## config.mk

```make
export PLATFORM = ihp-sg13g2
export DESIGN_NAME = cpu_sequencer
export DESIGN_NICKNAME = d
export VERILOG_FILES = /design/src/rtl/cpu_seq_pkg.sv /design/src/rtl/seq_wait_cnt.sv /design/src/rtl/cpu_sequencer.sv
export SDC_FILE = /design/constraint.sdc
export NUM_CORES = 1
export LEC_CHECK = 0
export ABC_AREA = 1
export BUFFER_PORTS_ARGS = -buffer_cell sg13g2_buf_4
export CAP_MARGIN = 20
export CORE_AREA = 25 25 88 91
export CTS_CLUSTER_DIAMETER = 30
export DETAILED_ROUTE_END_ITERATION = 6
export DIE_AREA = 0 0 113 116
export MAX_ROUTING_LAYER = Metal4
export PLACE_DENSITY = 0.52
export SLEW_MARGIN = 10
export SYNTH_ARGS = -nofsm -noshare
export SYNTH_HDL_FRONTEND = slang
export SYNTH_SLANG_ARGS = --single-unit
```

## constraint.sdc

```tcl
create_clock -name clk -period 1.8 [get_ports clk]
set_clock_uncertainty 0.05 [all_clocks]
set_input_delay 0.27 -clock clk [delete_from_list [all_inputs] [get_ports clk]]
set_output_delay 0.27 -clock clk [all_outputs]
set_load 0.01 [all_outputs]
```

## src/rtl/cpu_seq_pkg.sv

```systemverilog
// cpu_seq_pkg: shared state encoding, instruction field codes and latency helper for the sequencer
package cpu_seq_pkg;
   typedef enum logic [3:0] {
      S_IDLE     = 4'd0,
      S_FETCH    = 4'd1,
      S_DECODE   = 4'd2,
      S_DISPATCH = 4'd3,
      S_EXT      = 4'd4,
      S_MEMRD    = 4'd5,
      S_OPLD     = 4'd6,
      S_EXEC     = 4'd7,
      S_WB       = 4'd8,
      S_NEXT     = 4'd9,
      S_JUMP     = 4'd10,
      S_HALT     = 4'd11,
      S_TRAP     = 4'd12
   } state_t;
   localparam logic [1:0] OT_MOVE    = 2'b00;
   localparam logic [1:0] OT_ARITH   = 2'b01;
   localparam logic [1:0] OT_LOGIC   = 2'b10;
   localparam logic [1:0] OT_ILL     = 2'b11;
   localparam logic [1:0] MODE_REG   = 2'b00;
   localparam logic [1:0] MODE_IMM   = 2'b01;
   localparam logic [1:0] MODE_DIR   = 2'b10;
   localparam logic [1:0] MODE_ILL   = 2'b11;
   localparam logic [1:0] BYTE_TWO   = 2'd2;
   localparam logic [3:0] OPC_HLT    = 4'hE;
   localparam logic [3:0] OPC_JMP    = 4'hF;
   function automatic int lat_max(input int a, input int b);
      return (a > b) ? a : b;
   endfunction
endpackage

```

## src/rtl/seq_wait_cnt.sv

```systemverilog
// seq_wait_cnt: loadable down-counter that sticks at zero and flags completion
module seq_wait_cnt #(
   parameter int W = 1
) (
   input  logic         clk,
   input  logic         rst,
   input  logic         i_load,
   input  logic [W-1:0] i_val,
   output logic [W-1:0] o_cnt,
   output logic         o_done
);
   logic [W-1:0] r_cnt;
   // reload on every state change, otherwise count down and hold at zero
   always_ff @(posedge clk or posedge rst)
      if (rst) r_cnt <= '0;
      else if (i_load) r_cnt <= i_val;
      else if (r_cnt != '0) r_cnt <= r_cnt - W'(1);
   assign o_cnt  = r_cnt;
   assign o_done = (r_cnt == '0);
endmodule

```

## src/rtl/cpu_sequencer.sv

```systemverilog
// cpu_sequencer: multi-cycle Moore sequencer driving datapath strobes for the 16-bit CPU
module cpu_sequencer
   import cpu_seq_pkg::*;
#(
   parameter int ROM_LAT = 1,
   parameter int RAM_LAT = 1
) (
   input  logic       clk,
   input  logic       rst,
   input  logic       en,
   input  logic [1:0] ins_byte,
   input  logic [1:0] ins_mode,
   input  logic [1:0] ins_ot,
   input  logic [3:0] ins_opcode,
   output logic       ins_load,
   output logic       ext_load,
   output logic       ram_rd,
   output logic       op1_load,
   output logic       op2_load,
   output logic       alu_en,
   output logic       reg_load,
   output logic       pc_inc,
   output logic       pc_load,
   output logic       busy,
   output logic       halted,
   output logic       illegal_op,
   output logic [3:0] state_dbg
);
   localparam int CW = $clog2(lat_max(ROM_LAT, RAM_LAT) + 1);
   // timed states count down from (duration - 1) to zero
   localparam logic [CW-1:0] C_FETCH = CW'(ROM_LAT - 1);
   localparam logic [CW-1:0] C_EXT   = CW'(ROM_LAT);
   localparam logic [CW-1:0] C_MEM   = CW'(RAM_LAT - 1);
   state_t          r_state;
   state_t          w_next;
   logic [CW-1:0]   w_cnt;
   logic [CW-1:0]   w_ld_val;
   logic            w_done;
   logic            w_chg;
   logic            w_illegal;
   logic            w_hlt;
   logic            w_jmp;
   assign w_illegal = (ins_ot == OT_ILL) || (ins_mode == MODE_ILL);
   assign w_hlt     = (ins_ot == OT_MOVE) && (ins_opcode == OPC_HLT);
   assign w_jmp     = (ins_ot == OT_MOVE) && (ins_opcode == OPC_JMP);
   assign w_chg     = (w_next != r_state);
   assign w_ld_val  = (w_next == S_FETCH) ? C_FETCH :
                      (w_next == S_EXT)   ? C_EXT   :
                      (w_next == S_MEMRD) ? C_MEM   : '0;
   seq_wait_cnt #(.W(CW)) u_wait (
      .clk   (clk),
      .rst   (rst),
      .i_load(w_chg),
      .i_val (w_ld_val),
      .o_cnt (w_cnt),
      .o_done(w_done)
   );
   // state register; async reset aborts any instruction in flight
   always_ff @(posedge clk or posedge rst)
      if (rst) r_state <= S_IDLE;
      else r_state <= w_next;
   // next-state: walk the instruction phases, HALT and TRAP absorb
   always_comb begin
      w_next = r_state;
      case (r_state)
         S_IDLE:     w_next = en ? S_FETCH : S_IDLE;
         S_FETCH:    w_next = w_done ? S_DECODE : S_FETCH;
         S_DECODE:   w_next = S_DISPATCH;
         S_DISPATCH: w_next = w_illegal ? S_TRAP :
                              w_hlt ? S_HALT :
                              w_jmp ? S_JUMP :
                              (ins_byte == BYTE_TWO) ? S_EXT : S_OPLD;
         S_EXT:      w_next = !w_done ? S_EXT : (ins_mode == MODE_DIR) ? S_MEMRD : S_OPLD;
         S_MEMRD:    w_next = w_done ? S_OPLD : S_MEMRD;
         S_OPLD:     w_next = S_EXEC;
         S_EXEC:     w_next = S_WB;
         S_WB:       w_next = S_NEXT;
         S_NEXT,
         S_JUMP:     w_next = en ? S_FETCH : S_IDLE;
         default:    w_next = r_state;
      endcase
   end
   assign ins_load   = (r_state == S_DECODE);
   assign ext_load   = (r_state == S_EXT) && w_done;
   assign ram_rd     = (r_state == S_MEMRD);
   assign op1_load   = (r_state == S_OPLD);
   assign op2_load   = (r_state == S_OPLD);
   assign alu_en     = (r_state == S_EXEC);
   assign reg_load   = (r_state == S_WB);
   assign pc_inc     = (r_state == S_NEXT) || ((r_state == S_EXT) && (w_cnt == C_EXT));
   assign pc_load    = (r_state == S_JUMP);
   assign busy       = !((r_state == S_IDLE) || (r_state == S_HALT) || (r_state == S_TRAP));
   assign halted     = (r_state == S_HALT);
   assign illegal_op = (r_state == S_TRAP);
   assign state_dbg  = r_state;
endmodule

```

==> flow_summary.ini, run 1 <==
[run_status]
status = completed

[setup_path]
worstSetupEndpointType = primary output
crit_type = reg -> out
crit_arrival_ps = 960
cp_max_fo = 8
required_ps = 1480
start_kind = flop

[timing]
finalMaxSlewViolations = 0
drv_fanout = 0
min_period_over_period = 0.708
rsz0062_at_grt = false
hold_viol = 0
setup_viol = 0
fmax_ghz = 0.784
fin_tns_setup_ps = 0
setup_ws_ps = 525
slew_headroom = 0.923
tightest_slew_ps = 193
fin_crit_ps = 1280

[drt]
wl_metal2_um = 1390
via_per_inst = 5.11
wl_per_cell_um = 21.8
wl_um = 2660
top_layer = Metal4
drtIter0Drc = 36
vias = 623
wl_metal3_um = 1270
firstDrtPassIters = 4
ant_nets = 0
wl_metal4_um = 2
drc = 0

[yosys]
yosys_warnings = 1
yosysSeqAreaShare = 0.241
synth_fp_nets = 104
synth_seq_cells = 5
netlist_instances = 91
avgSynthCellArea_um2 = 11.2
netlist_area_um2 = 1020
synth.distinct_cells = 19

[floorplanning]
dieArea_um2 = 13100
die_x_um = 113
core_area_um2 = 4010
initial_core_util = 0.253
rows = 17
io_pins = 29
die_y_um = 116
taps = 0

[hold_path]
holdCritPathClass = in -> async

[grt]
grt_antenna_before_repair = 0
grt_pass1_vias = 691
grt_use_total = 0.0417
grt_pass1_wl_um = 4300
grt_max_degree = 9
overflow = 0

[cts]
cts-root-buf = buf_2
clk_pin_slew_ps = 40
cts_setup_buffers = 0
cts_sinks = 5
clock_latency_ps = 140
ctsHoldBuffers = 0
numCtsBuffers = 3
cts_tree = built
cts.repair.resized = 0
h-tree-depth = 1
cts_buffer_depth = 2

[power_and_ir_drop]
peakVddDrop_v = 0.00396
powerDensity_nw_per_um2 = 641
total_power_uw = 903
cellLeakagePower_uw = 0.170

[final_layout]
layout_commonest_cell = buf_4
final_cell_mix = 28 x buf_4, 19 x nand2_1, 14 x nor2_1
antennaDiodeCount = 0
syn_to_final_growth_pct = 38.8
fin_area_um2 = 1410
nets = 136
drive_gt1_frac = 0.434

[placement]
dpl_cell_area_um2 = 1380
pre_cts_slack_ps = 682
hpwlAfterDp_um = 2360
port_buffers = 28
gp_congestion = 0.668

[job]
cap_viol_max_count = 0
cell families (layout without fill, tap and decap cells):
| kind of cell | count (synthesis) | in the layout | share of synthesized area |
|---|---|---|---|
| AO/OA/AOI/OAI | 3 | 3 | 0.0268 |
| flip-flops | 5 | 5 | 0.241 |
| buffers and inverters | 13 | 44 | 0.123 |
| AND/OR/NAND/NOR | 70 | 70 | 0.609 |
Yosys cell counts (all sizes together):
master,n,area (µm²)
a21oi,2,18.1
and2,1,9.07
buf,2,52.6
dfrbpq,5,245
inv,11,72.6
nand2,24,192
nand3,8,72.6
nor2,22,189
nor2b,10,102
nor3,4,43.5
nor4,1,10.9
o21ai,1,9.07
worst max-delay path: stages, from the launching register on:
cell	delay [ps]
dfrbpq_1	200
buf_1	190
nand2_1	130
nor2_1	140
nor3_1	70
buf_4	80
state kept, by name, indices dropped and copies added (netlist names):
signal / cells
u_wait.o_cnt: 1
state_dbg: 4
path summary, 6_finish.rpt:
| path | startpoint | endpoint | slack [ps] | depth (start not counted) |
|---|---|---|---|---|
| max | state_dbg[3] | busy | 520 | 5 |
| min | rst | state_dbg[3] | 370 | 2 |
| max reg2reg | state_dbg[3] | u_wait.o_cnt | 720 | 9 |
| min reg2reg | state_dbg[3] | state_dbg[3] | 440 | 4 |
| max in group asynchronous | rst | state_dbg[1] | 1310 | 2 |
| min in group clk | en | u_wait.o_cnt | 400 | 5 |
final cells by class:
type | instances | area (µm²)
multi-input combinational | 73 | 646
clock buffer | 3 | 27.2
clock inverter | 1 | 5.44
inverter | 11 | 72.6
fill | 280 | 2600
sequential | 5 | 245
timing repair buffer | 29 | 414
where the power goes:
part           internal [µW]  switching (µW)
logic                    261             300
clock network           34.3            26.2
registers                224            57.6
metrics by stage:
| step | hold WS, ps | util | instances |
|---|---|---|---|
| final | 370 | 0.352 | 122 |
| after global routing | 381 | 0.352 | 122 |
| after detailed placement | 426 | 0.343 | 118 |
| after CTS | 372 | 0.352 | 122 |
| after floorplan | 393 | - | 91 |
| after global placement | 436 | 0.343 | 118 |
layer usage:
metal   up-vias  GRT usage
Metal3        2     0.0515
Metal2      277     0.0710
Metal5        -          -
Metal1      344          -
Metal4        0          0
(Power assumes the default switching activity.)
==> inputs of run 2 (changes only) <==
--- a/config.mk
+++ b/config.mk
@@ -5,7 +5,7 @@
 export SDC_FILE = /design/constraint.sdc
 export NUM_CORES = 1
 export LEC_CHECK = 0
-export ABC_AREA = 1
+export ABC_AREA = 0
 export BUFFER_PORTS_ARGS = -buffer_cell sg13g2_buf_4
 export CAP_MARGIN = 20
 export CORE_AREA = 25 25 88 91
@@ -13,7 +13,7 @@
 export DETAILED_ROUTE_END_ITERATION = 6
 export DIE_AREA = 0 0 113 116
 export MAX_ROUTING_LAYER = Metal4
-export PLACE_DENSITY = 0.52
+export PLACE_DENSITY = 0.51
 export SLEW_MARGIN = 10
 export SYNTH_ARGS = -nofsm -noshare
 export SYNTH_HDL_FRONTEND = slang
==> constraint.sdc (replaced) <==
create_clock -name clk -period 1.1 [get_ports clk]
set_clock_uncertainty 0.05 [all_clocks]
set_input_delay 0.165 -clock clk [delete_from_list [all_inputs] [get_ports clk]]
set_output_delay 0.165 -clock clk [all_outputs]
set_load 0.01 [all_outputs]
==> flow_summary.ini, run 2 <==
[drt]
via_per_inst = 5.54
drtIter0Drc = 41
vias = 637
wl_per_cell_um = 25.3
drc = 0
wl_um = 2910
firstDrtPassIters = 4
ant_nets = 0

[setup_path]
cpMaxStageDelayCell = dfrbpq_2
start_kind = flop
critPathBufInv = 2
required_ps = 880
crit_arrival_ps = 850
cp.depth = 4
max_stage_delay_ps = 240
worstSetupEndpointType = primary output
rr_worst_depth = 5
cp_top_family = buffers and inverters
crit_type = reg -> out
cp_max_fo = 7
critical_path.cell_chain = buf_1, and3_1, a21oi_2, buf_4

[yosys]
yosysSeqAreaShare = 0.265
avgSynthCellArea_um2 = 12.8
yosys_warnings = 1
ys_top_cells_by_count = 10 x nor2_1, 6 x inv_1, 6 x o21ai_1
synth_seq_cells = 5
netlist_area_um2 = 924
synth_fp_nets = 85
ys.flop_type = dfrbpq_1
synth_top_area_share = 0.265
yosys.area.top_type = dfrbpq_1
netlist_instances = 72
synth.distinct_cells = 27
synth_most_common_cell = nor2_1
synth_area_leaders = dfrbpq_1 27%, nor2_1 7.9%, o21ai_1 5.9%, a21oi_1 4.9%, buf_16 4.9%

[power_and_ir_drop]
seq_power_share = 0.283
cellLeakagePower_uw = 0.165
netSwitchingPower_uw = 680
total_power_uw = 1710
peakVddDrop_v = 0.00363
power_frac_comb = 0.656
swShare = 0.399
clkPwrFrac = 0.061
p_int_uw = 1030
powerDensity_nw_per_um2 = 1170

[final_layout]
antennaDiodeCount = 0
final_cell_mix = 29 x buf_4, 10 x buf_1, 8 x nor2_1
layout_commonest_cell = buf_4
fillers = 292
nets = 129
drive_gt1_frac = 0.461
syn_to_final_growth_pct = 58.0
largest_reg_flops = 4

[timing]
min_period_over_period = 0.972
hold_viol = 0
holdWs_ps = 215
finalMaxSlewViolations = 0
fin_crit_ps = 1070
tightest_slew_ps = 224
setup_viol = 0
drv_fanout = 0
fmax_ghz = 0.935
slew_headroom = 0.911
rsz0062_at_grt = true

[placement]
hpwlAfterDp_um = 2400
gp_congestion = 0.640
port_buffers = 28

[floorplanning]
taps = 0
die_y_um = 116
core_area_um2 = 4010
initial_core_util = 0.230
die_x_um = 113
rows = 17
io_pins = 29
dieArea_um2 = 13100

[run_status]
status = completed

[cts]
clk_pin_slew_ps = 40
clock_latency_ps = 150
cts_sinks = 5
cts-root-buf = buf_2
cts_buffer_depth = 2
h-tree-depth = 1
numCtsBuffers = 3
cts_tree = built

[job]
cap_viol_max_count = 0

[hold_path]
holdCritPathClass = in -> reg
hold_depth = 3

[grt]
grt_antenna_before_repair = 0
grt_use_total = 0.0429
grt_pass1_vias = 671
grt_pass1_wl_um = 4470
grt_max_degree = 9
overflow = 0
[run 2: worst reg2reg max path, stage delays in order (launching register included)]
cell	delay (ps)
dfrbpq_2	220
nor2b_2	110
buf_2	90
a221oi_1	180
o21ai_1	120
nor4_2	140
[run 2: layer usage]
layer   routed length, µm  GRT usage
Metal4                 43          0
Metal2               1630     0.0763
Metal5                  0          -
Metal3               1240     0.0504
[run 2: final timing paths]
check                               end  slack (ps)    startpoint
max in group asynchronous  u_wait.o_cnt         690           rst
max reg2reg                u_wait.o_cnt          40  state_dbg[0]
min                        state_dbg[0]         220            en
max                                busy          30  state_dbg[2]
min reg2reg                u_wait.o_cnt         330  state_dbg[3]
min in group asynchronous  state_dbg[0]         280           rst
[run 2: kinds of logic (layout without fill, tap and decap cells)]
| logic type | after synthesis | after routing | synth area share |
|---|---|---|---|
| muxes | 1 | 1 | 0.0196 |
| buffers and inverters | 11 | 54 | 0.141 |
| xor gates and xnor gates | 1 | 1 | 0.0157 |
| DFF | 5 | 5 | 0.265 |
| and+or+nand+nor | 39 | 39 | 0.395 |
| AOI/OAI and AO/OA | 15 | 15 | 0.163 |
[run 2: power groups by stage]
| stage | Sequential [µW] | Combinational (µW) | Clock (µW) |
|---|---|---|---|
| after floorplan | 449 | 640 | 0 |
| after global placement | 458 | 979 | 0 |
| after detailed placement | 464 | 971 | 0 |
| after CTS | 477 | 1030 | 105 |
| after global routing | 495 | 1230 | 112 |
| final | 483 | 1120 | 104 |
[run 2: final cells by class]
cell class	count	area (µm²)	area share
Multi-Input combinational cell	56	586	0.402
Timing Repair Buffer	44	553	0.379
Sequential cell	5	252	0.173
Inverter	6	34.5	0.0236
Clock buffer	3	27.2	0.0187
Clock inverter	1	5.44	0.00373
[run 2: per-stage QoR]
step                      setup TNS (ps)  cells  worst slack, ps  instance area (µm²)  utilization
after global routing               -85.1    115            -37.6                 1460        0.364
after CTS                              0    112             18.0                 1390        0.346
after global placement                 0    106             9.98                 1310        0.328
after floorplan                        0     72             37.5                  924            -
final                                  0    115             30.6                 1460        0.364
after detailed placement               0    106             7.41                 1310        0.328
[run 2: timing repair]
| item | CTS | global route |
|---|---|---|
| endpoints found under the setup margin | 10 | 9 |
| pin swaps | 0 | 3 |
| setup buffers | 2 | 3 |
| gates resized for setup | 9 | 11 |
| hold buffers | 0 | 0 |
==> inputs of run 3 (changes only) <==
--- a/config.mk
+++ b/config.mk
@@ -14,6 +14,7 @@
 export DIE_AREA = 0 0 113 116
 export MAX_ROUTING_LAYER = Metal4
 export PLACE_DENSITY = 0.51
+export RECOVER_POWER = 25
 export SLEW_MARGIN = 10
 export SYNTH_ARGS = -nofsm -noshare
 export SYNTH_HDL_FRONTEND = slang
==> flow_summary.ini, run 3 (same netlist as run 2, synthesis figures left out) <==
[timing]
fmax_ghz = 0.941
tightest_slew_ps = 221
holdWs_ps = 217
drv_fanout = 0
fin_crit_ps = 1060
min_period_over_period = 0.966
rsz0062_at_grt = true
hold_viol = 0
finalMaxSlewViolations = 0
setup_viol = 0
setup_ws_ps = 37.1
slew_headroom = 0.912

[grt]
grt_antenna_before_repair = 0
overflow = 0
grt_use_total = 0.0429
grt_max_degree = 9
grt_pass1_vias = 671
grt_pass1_wl_um = 4470

[final_layout]
syn_to_final_growth_pct = 58.0
nets = 129
layout_commonest_cell = buf_4
largest_reg_flops = 4
drive_gt1_frac = 0.452
final_cell_mix = 28 x buf_4, 10 x buf_1, 8 x nor2_1
layoutNonFillerInstCount = 115
antennaDiodeCount = 0
fillers = 292

[floorplanning]
die_x_um = 113
io_pins = 29
initial_core_util = 0.230
taps = 0
dieArea_um2 = 13100
core_area_um2 = 4010
rows = 17
die_y_um = 116

[drt]
drc = 0
drtIter0Drc = 46
ant_nets = 0
wl_um = 2910
vias = 623
via_per_inst = 5.42
firstDrtPassIters = 4
wl_per_cell_um = 25.3

[setup_path]
required_ps = 1050
cp_max_fo = 8
worstSetupEndpointType = flop
crit_type = reg -> reg
start_kind = flop
crit_arrival_ps = 1010

[hold_path]
holdCritPathClass = in -> reg

[power_and_ir_drop]
powerDensity_nw_per_um2 = 1170
peakVddDrop_v = 0.00363
cellLeakagePower_uw = 0.165

[placement]
place_inst = 106
port_buffers = 28
pre_cts_slack_ps = 7.41
gp_congestion = 0.640
hpwlAfterDp_um = 2400

[cts]
cts_tree = built
h-tree-depth = 1
clk_pin_slew_ps = 40
numCtsBuffers = 3
clock_latency_ps = 140
cts_sinks = 5
cts_buffer_depth = 2
cts-root-buf = buf_2
ctsHoldBuffers = 0

[job]
cap_viol_max_count = 0

[run_status]
status = completed
run 3: timing repair:
item,CTS,global route
pin swaps,0,3
setup endpoints to repair,10,9
gates cloned,0,0
resized for setup,9,11
setup buffers,2,3
run 3: worst max-delay path, cell delays in order, from the launching register on:
cell,delay [ps]
dfrbpq_2,220
nor2b_2,110
buf_2,90
a221oi_1,180
o21ai_1,120
nor4_2,150
run 3: final timing paths:
check / slack [ps] / cells after the start / end / from
setup reg to reg: 40 / 5 / u_wait.o_cnt / state_dbg[0]
setup / recovery: 40 / 5 / u_wait.o_cnt / state_dbg[0]
max in group asynchronous: 550 / 2 / u_wait.o_cnt / rst
min in group asynchronous: 420 / 2 / state_dbg[0] / rst
hold / removal: 220 / 3 / state_dbg[0] / en
hold reg to reg: 330 / 2 / u_wait.o_cnt / state_dbg[3]
run 3: through the flow:
step	area, µm²	total power, µW	TNS [ps]	util
after floorplan	924	1090	0	-
after global placement	1310	1440	0	0.328
after detailed placement	1310	1430	0	0.328
after CTS	1390	1610	0	0.346
after global routing	1460	1830	-85.1	0.364
final	1460	1700	0	0.364
run 3: final cells by class:
cell class	instances	area (µm²)	share of cell area
flip-flops and latches	5	252	0.173
inverters	6	34.5	0.0236
clock inverters	1	5.44	0.00373
repair buffers	44	553	0.379
clock buffers	3	27.2	0.0187
multi-input cells	56	586	0.402
run 3: metal layers:
metal   track usage  wire length (µm)
Metal5            -                 0
Metal4            0                25
Metal3       0.0504              1230
Metal2       0.0763              1650
run 3: power breakdown:
part           internal, µW  total (µW)  switching, µW
sequential              389         481           91.6
combinational           580        1120            537
clock                  56.2         103           46.5
